==> config.mk <==
export PLATFORM = ihp-sg13g2
export DESIGN_NAME = symbol_upsampler
export DESIGN_NICKNAME = d
export VERILOG_FILES = /design/src/rtl/psk_pkg.sv /design/src/rtl/sym_fifo.sv /design/src/rtl/symbol_upsampler.sv
export SDC_FILE = /design/constraint.sdc
export NUM_CORES = 1
export LEC_CHECK = 0
export BUFFER_PORTS_ARGS = -buffer_cell sg13g2_buf_2
export CAP_MARGIN = 40
export CORE_ASPECT_RATIO = 1.25
export CORE_MARGIN = 25
export CORE_UTILIZATION = 60
export DETAILED_ROUTE_END_ITERATION = 16
export PLACE_DENSITY = 0.83
export SLEW_MARGIN = 10
export SYNTH_ARGS = -nofsm -noshare
export SYNTH_HDL_FRONTEND = slang
export SYNTH_SLANG_ARGS = --single-unit
export TNS_END_PERCENT = 20
==> constraint.sdc <==
create_clock -name clk -period 2.7 [get_ports clk]
set_clock_uncertainty 0.2 [all_clocks]
set_input_delay 0.675 -clock clk [delete_from_list [all_inputs] [get_ports clk]]
set_output_delay 0.675 -clock clk [all_outputs]
set_load 0.01 [all_outputs]
==> src/rtl/psk_pkg.sv <==
// Shared definitions for the symbol upsampler: default sizing and the
// one-hot state encoding of the output sequencer.
package psk_pkg;

  localparam int DEF_WIDTH = 16;
  localparam int DEF_SPS   = 32;
  localparam int DEF_DEPTH = 4;

  // One-hot sequencer states.
  typedef enum logic [2:0] {
    ST_IDLE   = 3'b001,
    ST_RUN    = 3'b010,
    ST_STARVE = 3'b100
  } state_t;

endpackage

==> src/rtl/sym_fifo.sv <==
// Synchronous symbol FIFO. Write side uses a valid/ready handshake with a
// registered ready; read side pops on rd_en when not empty (show-ahead data).
module sym_fifo #(
  parameter int WIDTH = 32,
  parameter int DEPTH = 4
) (
  input  logic             clk,
  input  logic             rst,
  input  logic             wr_valid,
  output logic             wr_ready,
  input  logic [WIDTH-1:0] wr_data,
  input  logic             rd_en,
  output logic [WIDTH-1:0] rd_data,
  output logic             empty
);

  localparam int AW = $clog2(DEPTH);
  localparam logic [AW:0]   DEPTH_C = (AW + 1)'(DEPTH);
  localparam logic [AW:0]   CNT_ONE = (AW + 1)'(1);
  localparam logic [AW-1:0] PTR_ONE = AW'(1);

  logic [WIDTH-1:0] mem_r [DEPTH];
  logic [AW-1:0]    wr_ptr_r;
  logic [AW-1:0]    rd_ptr_r;
  logic [AW:0]      count_r;
  logic [AW:0]      count_next_s;
  logic             ready_r;
  logic             push_s;
  logic             pop_s;

  assign push_s   = wr_valid & ready_r;
  assign pop_s    = rd_en & (count_r != {(AW + 1){1'b0}});
  assign empty    = (count_r == {(AW + 1){1'b0}});
  assign rd_data  = mem_r[rd_ptr_r];
  assign wr_ready = ready_r;

  // Occupancy after this cycle; push and pop together leave it unchanged.
  always_comb begin
    count_next_s = count_r;
    if (push_s && !pop_s) begin
      count_next_s = count_r + CNT_ONE;
    end else if (pop_s && !push_s) begin
      count_next_s = count_r - CNT_ONE;
    end else begin
      count_next_s = count_r;
    end
  end

  // Pointers, occupancy and ready; ready is held low while in reset.
  always_ff @(posedge clk) begin
    if (rst) begin
      wr_ptr_r <= {AW{1'b0}};
      rd_ptr_r <= {AW{1'b0}};
      count_r  <= {(AW + 1){1'b0}};
      ready_r  <= 1'b0;
    end else begin
      if (push_s) wr_ptr_r <= wr_ptr_r + PTR_ONE;
      if (pop_s)  rd_ptr_r <= rd_ptr_r + PTR_ONE;
      count_r <= count_next_s;
      ready_r <= (count_next_s < DEPTH_C);
    end
  end

  // Storage array; contents need no reset since occupancy gates reads.
  always_ff @(posedge clk) begin
    if (push_s) mem_r[wr_ptr_r] <= wr_data;
  end

endmodule

==> src/rtl/symbol_upsampler.sv <==
// 1.024M-symbol to 32.768M-sample I/Q upsampler. Symbols are queued in a
// small FIFO and replayed for SPS clocks each, either held or zero-stuffed,
// with a one-cycle strobe on the first sample of every symbol.
module symbol_upsampler #(
  parameter int WIDTH = psk_pkg::DEF_WIDTH,
  parameter int SPS   = psk_pkg::DEF_SPS,
  parameter int DEPTH = psk_pkg::DEF_DEPTH
) (
  input  logic             clk,
  input  logic             rst,
  input  logic             en,
  input  logic             HOLD_MODE,
  input  logic             in_valid,
  output logic             in_ready,
  input  logic [WIDTH-1:0] I_1M,
  input  logic [WIDTH-1:0] Q_1M,
  output logic [WIDTH-1:0] I_32M,
  output logic [WIDTH-1:0] Q_32M,
  output logic             clk_out,
  output logic             underflow
);

  import psk_pkg::*;

  localparam int CW = $clog2(SPS);
  localparam logic [CW-1:0] CNT_LAST = CW'(SPS - 1);
  localparam logic [CW-1:0] CNT_ONE  = CW'(1);

  state_t             state_r;
  state_t             state_next_s;
  logic [CW-1:0]      cnt_r;
  logic [CW-1:0]      cnt_next_s;
  logic [WIDTH-1:0]   sym_i_r;
  logic [WIDTH-1:0]   sym_q_r;
  logic               pop_s;
  logic               uf_set_s;
  logic               boundary_s;
  logic               fifo_empty_s;
  logic [2*WIDTH-1:0] fifo_data_s;
  logic [WIDTH-1:0]   i_next_s;
  logic [WIDTH-1:0]   q_next_s;
  logic               strobe_next_s;

  sym_fifo #(
    .WIDTH (2 * WIDTH),
    .DEPTH (DEPTH)
  ) u_fifo (
    .clk      (clk),
    .rst      (rst),
    .wr_valid (in_valid),
    .wr_ready (in_ready),
    .wr_data  ({I_1M, Q_1M}),
    .rd_en    (pop_s),
    .rd_data  (fifo_data_s),
    .empty    (fifo_empty_s)
  );

  assign boundary_s = (cnt_r == CNT_LAST);

  // Sequencer next state: symbol fetch, starvation and stop decisions
  // are only taken on the last phase of a symbol period.
  always_comb begin
    state_next_s = state_r;
    cnt_next_s   = cnt_r;
    pop_s        = 1'b0;
    uf_set_s     = 1'b0;
    case (state_r)
      ST_IDLE: begin
        cnt_next_s = {CW{1'b0}};
        if (en && !fifo_empty_s) begin
          pop_s        = 1'b1;
          state_next_s = ST_RUN;
        end else begin
          state_next_s = ST_IDLE;
        end
      end
      ST_RUN, ST_STARVE: begin
        if (boundary_s) begin
          cnt_next_s = {CW{1'b0}};
          if (!en) begin
            state_next_s = ST_IDLE;
          end else if (!fifo_empty_s) begin
            pop_s        = 1'b1;
            state_next_s = ST_RUN;
          end else begin
            state_next_s = ST_STARVE;
            uf_set_s     = (state_r == ST_RUN);
          end
        end else begin
          cnt_next_s = cnt_r + CNT_ONE;
        end
      end
      default: begin
        state_next_s = ST_IDLE;
        cnt_next_s   = {CW{1'b0}};
      end
    endcase
  end

  // Next output sample: symbol on phase 0, then held value or zero.
  always_comb begin
    i_next_s      = {WIDTH{1'b0}};
    q_next_s      = {WIDTH{1'b0}};
    strobe_next_s = 1'b0;
    if (state_r == ST_RUN) begin
      if (cnt_r == {CW{1'b0}}) begin
        strobe_next_s = 1'b1;
        i_next_s      = sym_i_r;
        q_next_s      = sym_q_r;
      end else if (HOLD_MODE) begin
        i_next_s = sym_i_r;
        q_next_s = sym_q_r;
      end else begin
        i_next_s = {WIDTH{1'b0}};
        q_next_s = {WIDTH{1'b0}};
      end
    end else begin
      strobe_next_s = 1'b0;
    end
  end

  // Sequencer state, phase counter, current symbol and sticky underflow.
  always_ff @(posedge clk) begin
    if (rst) begin
      state_r   <= ST_IDLE;
      cnt_r     <= {CW{1'b0}};
      sym_i_r   <= {WIDTH{1'b0}};
      sym_q_r   <= {WIDTH{1'b0}};
      underflow <= 1'b0;
    end else begin
      state_r <= state_next_s;
      cnt_r   <= cnt_next_s;
      if (pop_s) {sym_i_r, sym_q_r} <= fifo_data_s;
      if (uf_set_s) underflow <= 1'b1;
    end
  end

  // Registered sample and strobe outputs.
  always_ff @(posedge clk) begin
    if (rst) begin
      I_32M   <= {WIDTH{1'b0}};
      Q_32M   <= {WIDTH{1'b0}};
      clk_out <= 1'b0;
    end else begin
      I_32M   <= i_next_s;
      Q_32M   <= q_next_s;
      clk_out <= strobe_next_s;
    end
  end

endmodule

# Yosys cells after proc, flatten, opt, wreduce, memory -nomap -nowiden
# Memory sizes are Yosys's and may differ from the RTL's. A register that Yosys moved wholly into a read port is not among the register bits.
# Cells that the tools add are included.
# totals
in_bits	37
romBits	0
register_bits	50
latchBits	0
mem_count	1
mem_bits_rw	128
# op_classes
magnitude_cmp	1
bitwise	4
n_reduce_logical	12
n_div	0
eq_ne	5
addsub	5
mux	23
shift	0
mul	0
# memory_table
name	depth	width	rd	rd_clocked_by_memory_dff	wr	line	source
u_fifo.mem_r	4	32	1	1	1	sym_fifo.sv:22	logic [WIDTH-1:0] mem_r [DEPTH];
# op_table
op	count
$mux W16	4
$mux W3	5
$mux W1	11
$pmux W3 S2	1
$add A5 B1 Y5 const B	1
$eq A5 B5 Y1 const B	1
$logic_not A5 Y1	1
$add A2 B1 Y2 const B	2
$reduce_or A2 Y1	2
$add A3 B1 Y3 const B	1
$eq A3 B1 Y1 const B	1
$eq A3 B2 Y1 const B	1
$eq A3 B3 Y1 const B	1
$logic_and A1 B1 Y1	3
$logic_not A1 Y1	3
$logic_not A3 Y1	1
$lt A3 B3 Y1 const B	1
$reduce_bool A3 Y1	1
$reduce_or A3 Y1	1
$sub A3 B1 Y3 const B	1
$and A1 B1 Y1	2
$mux W2	1
$ne A2 B2 Y1 const B	1
$not A1 Y1	2
$pmux W1 S2	1

# Logic depth before layout (Yosys ltp)
# depth
ltp_word	10
mapped_depth	8

# Modules after synthesis
# Synthesis repeated with hierarchy kept, for this count alone.
# unflattened
cells_unflattened	626
hier_area_um2	16768.6
# modules_own_cells
mod	cells_per_inst	instances	area_per_inst_um2	seq_area_each_um2
sym_fifo	361	1	11082.4	6760.5
symbol_upsampler	265	1	5686.3	3625.2

# Worst setup path after synthesis
# Ideal clock, no wire load.
# synth_timing
path_type	input to register
from	input port en
to	register u_fifo.count_r[1]
cell_stages	6
n_path_buf	2
path_slack_ns	1.034
required_time_ns	2.378
arrival_time_ns	1.344
path_cell_list	buf_1 > nor2b_1 > o21ai_1 > buf_4 > mux2_1 > mux2_1
# synth_via
elab_chain_len	7
word_cells_on_any_way	11
# synth_lines
element	line	source
start: declaration	symbol_upsampler.sv:11	input logic en,
$mux W1 / $logic_and A1 B1 Y1 (equally long branches)	symbol_upsampler.sv:80, symbol_upsampler.sv:70	
$mux W1 (on tied branches)	symbol_upsampler.sv:78, symbol_upsampler.sv:70	
$pmux W1 S2 (*)	symbol_upsampler.sv:67	case (state_r)
$and A1 B1 Y1 (*)	sym_fifo.sv:32	assign pop_s = rd_en & (count_r != {(AW + 1){1'b0}});
$logic_and A1 B1 Y1 / $logic_not A1 Y1 (equally long branches)	sym_fifo.sv:42, sym_fifo.sv:40	
$mux W3 / $logic_and A1 B1 Y1 (equally long branches)	sym_fifo.sv:42, sym_fifo.sv:40	
$mux W3 (*)	sym_fifo.sv:40	if (push_s && !pop_s) begin
end signal: assignment	sym_fifo.sv:54	count_r <= {(AW + 1){1'b0}};
end signal: assignment	sym_fifo.sv:59	count_r <= count_next_s;
end: declaration	sym_fifo.sv:25	logic [AW:0] count_r;
# Every way passes the cells marked *; elsewhere a longest branch is shown, timed or not.
# A chain may end at the register's enable or synchronous reset.

# Final worst setup path
# layout_timing
from	register state_r[1]
to	register sym_i_r[6], read port of u_fifo.mem_r
# layout_via
elab_chain_len	3
word_cells_on_any_way	5
# layout_lines
element	line	source
start: declaration	symbol_upsampler.sv:29	state_t state_r;
start signal: assignment	symbol_upsampler.sv:131	state_r <= state_next_s;
$eq A3 B2 Y1 / $eq A3 B3 Y1 (equally long branches)	symbol_upsampler.sv:67	
$reduce_or A2 Y1	symbol_upsampler.sv:67	
$pmux W1 S2 (*)	symbol_upsampler.sv:67	
end: declaration	symbol_upsampler.sv:33	logic [WIDTH-1:0] sym_i_r;
# Marked as above.

==> metrics.md <==
| Metric | Value |
|---|---|
| Synthesis Warnings | `1` |
| Total power density per cell area | `447 nW/µm²` |
| Final estimated routing congestion in global placement | `0.535` |
| Number of max-fanout violations in the final report | `0` |
| Portion of the post-synthesis area used by sequential elements | `63.6%` |
| # rows | `48` |
| Core footprint | `26500 µm²` |
| Worst-path maximum fanout | `8` |
| Result of the run | `finished clean` |
| Data required time at the worst endpoint | `2.67 ns` |
| Drt total wl | `25300 µm` |
| Worst-case headroom to the max-slew limit | `81.5%` |
| CTS buffer count | `32` |
| Post-synthesis instance total | `630` |
| Initial DRC Count | `197` |
| Final sum of negative setup slack | `0 ns` |
| Launching element type of the critical path | `flop` |
| Number of buffers on the longest clock path | `3` |
| Clock root buffer | `sg13g2_buf_8` |
| H-tree depth reported by CTS | `2` |
| Static leakage power | `562 nW` |
| Worst slew pin tran | `0.463 ns` |
| Start-to-end type of the worst setup path | `flop to flop` |
| Number of diodes added for antenna fixing | `0` |
| Inst Count DP | `921` |
| Post-synthesis instance area | `16200 µm²` |
| Remaining routing DRC violations | `0` |
| Worst IR Drop VDD | `0.00630 V` |
| Final nets | `992` |
| Placed inst area | `approximately 18000 µm²` |
| Initial core utilization | `around three fifths` |
| Global-route wire length before repair | `around 40000 µm` |
| RSZ-0062 raised after global routing | `false` |
| Die footprint | `approximately 46000 µm²` |
| Hold buffers post-CTS | `0` |
| Number of global-route vias before repair | `5821` |
| Post-CTS Setup Inserts | `0` |
| Final hold slack | `0.0677 ns` |
| Clock-pin slew of the registers on the worst-case setup and hold paths | `0.03 ns` |
| Hold violation count in the final report | `0` |
| Final HPWL DP | `19500 µm` |
| Most used flip-flop cell after synthesis | `sg13g2_dfrbpq_1` |
| Worst hold path type | `flop to flop` |
| Post-layout worst setup margin | `0.864 ns` |
| Number of top-level design ports | `72` |
| Highest Clock Rate | `0.545 GHz` |
| Well Taps | `0` |
| # Max-Cap Violations | `0` |
| Critical Path Sink Type | `flop` |
| Share of cells above drive strength 1 | `11.6%` |
| Highest-count cells in the layout ignoring fill and taps | `sg13g2_dfrbpq_1 (210), sg13g2_tiehi (210), sg13g2_mux2_1 (130), sg13g2_buf_2 (74), sg13g2_nand2_1 (71)` |
| Routed WL per cell | `about 26 µm` |
| Final worst path period share | `68.0%` |
| Count of final setup violators | `0` |
| Final global-route overflow total | `0` |
| Layout area overhead | `22.1%` |
| Final count of pins violating max slew | `0` |
| Min Tclk post-route | `1.84 ns` |
| Avg Inst Size Synth | `around 26 µm²` |
| Utilization of the core after routing | `74.6%` |
| Post-route ant nets | `0` |
| Total via count in the routed design | `5290` |
| DP Worst Slack | `0.611 ns` |
| Width of the chip | `197 µm` |
| Post-cts gate resize count | `0` |
| Pin count of the biggest net entering global routing | `9` |
| Initial antenna violation count | `0` |
| FF+latch count, synth | `210` |
| CTS tree | `done` |
| CTS sink cnt | `210` |
| Chip height | `234 µm` |
| Number of iterations in the first detailed-routing pass | `4` |
| Number of distinct library cells after synthesis | `31` |
| Port-buffer cells | `71` |
| Post-route cell area | `just under 20000 µm²` |
| Fill cells | `1021` |
| Clock insertion delay at the later pin of the skew report | `0.30 ns` |
| Critical Path AT | `about 1.8 ns` |
| Total power after layout | `approximately 9 mW` |
| Avg Vias per Cell | `5.54` |
| Overall routing resource usage | `between 7 and 8%` |
| Post-route non-filler standard cell count | `955` |
## area by class of cell
type                       count  area, µm²  area share (%)
sequential                   210      10300            52.1
multi-input combinational    372       5440            27.6
tie                          210       1520            7.72
clock buffer                  34       1430            7.26
timing repair buffer         121       1010            5.13
inverter                       8       43.5           0.221
## path summary, 6_finish.rpt
kind                    from         end  slack [ns]  depth (start not counted)
setup reg to reg  state_r[1]  sym_i_r[6]        0.86                          7
setup / recovery  state_r[1]  sym_i_r[6]        0.86                          7
hold / removal    sym_q_r[3]    Q_32M[3]        0.07                          1
hold reg to reg   sym_q_r[3]    Q_32M[3]        0.07                          1
## registers in the layout, indices dropped and copies added (netlist names)
name and flops:
u_fifo.count_r 3, cnt_r 5, u_fifo.rd_ptr_r 2, u_fifo.wr_ptr_r 2, sym_q_r 16, underflow 1
clk_out 1, u_fifo.mem_r 128, u_fifo.wr_ready 1, I_32M 16, sym_i_r 16, state_r 3
Q_32M 16
## Yosys cell counts (2+ instances only)
cell type / n / share of area, %
sg13g2_dfrbpq_1: 210 / 64
sg13g2_mux2_1: 130 / 15
sg13g2_nand2_1: 71 / 3.2
sg13g2_a21oi_1: 42 / 2.4
sg13g2_and2_1: 34 / 1.9
sg13g2_mux4_1: 32 / 7.5
sg13g2_buf_2: 25 / 1.4
sg13g2_nor2_1: 13 / 0.58
sg13g2_buf_1: 10 / 0.45
sg13g2_inv_1: 8 / 0.27
sg13g2_xnor2_1: 6 / 0.54
sg13g2_nand2b_1: 5 / 0.28
sg13g2_nand3_1: 5 / 0.28
sg13g2_nor2b_1: 5 / 0.28
sg13g2_o21ai_1: 5 / 0.28
sg13g2_xor2_1: 5 / 0.45
sg13g2_buf_8: 3 / 0.44
sg13g2_nor3_1: 3 / 0.17
sg13g2_or2_1: 3 / 0.17
sg13g2_nand3b_1: 2 / 0.16
sg13g2_nor3_2: 2 / 0.20
sg13g2_nor4_1: 2 / 0.13
## worst max-delay path, cell delays in order, from the launching register on
cell	delay (ns)
sg13g2_dfrbpq_1	0.24
sg13g2_xor2_1	0.14
sg13g2_and3_1	0.12
sg13g2_o21ai_1	0.38
sg13g2_buf_1	0.25
sg13g2_buf_1	0.19
sg13g2_nand2_1	0.09
sg13g2_a21oi_1	0.09
## cells by family after synthesis
logic type             after synthesis  share of synthesized area [%]
XOR/XNOR                            11                          0.988
AND/OR/NAND/NOR                    150                           7.73
multiplexers                       162                           22.1
flip-flops                         210                           63.6
buffers and inverters               47                           2.65
other                                1                         0.0449
AO/OA/AOI/OAI                       49                           2.81
## layer usage
layer | vias to the layer above | wire [µm] | track usage, % | share of wire (%)
Metal1 | 2847 | - | - | -
Metal2 | 2400 | 14000 | 19.0 | 55
Metal3 | 43 | 11000 | 11.5 | 43
Metal4 | 0 | 325 | 0 | 1.3
Metal5 | - | 0 | 0 | 0
## report_power, final
part	switching [mW]	total (mW)	internal (mW)
Combinational	0.473	1.14	0.666
Clock	0.850	2.54	1.69
Sequential	0.210	5.15	4.94
Total	1.53	8.82	7.29
(Power assumes the default switching activity.)
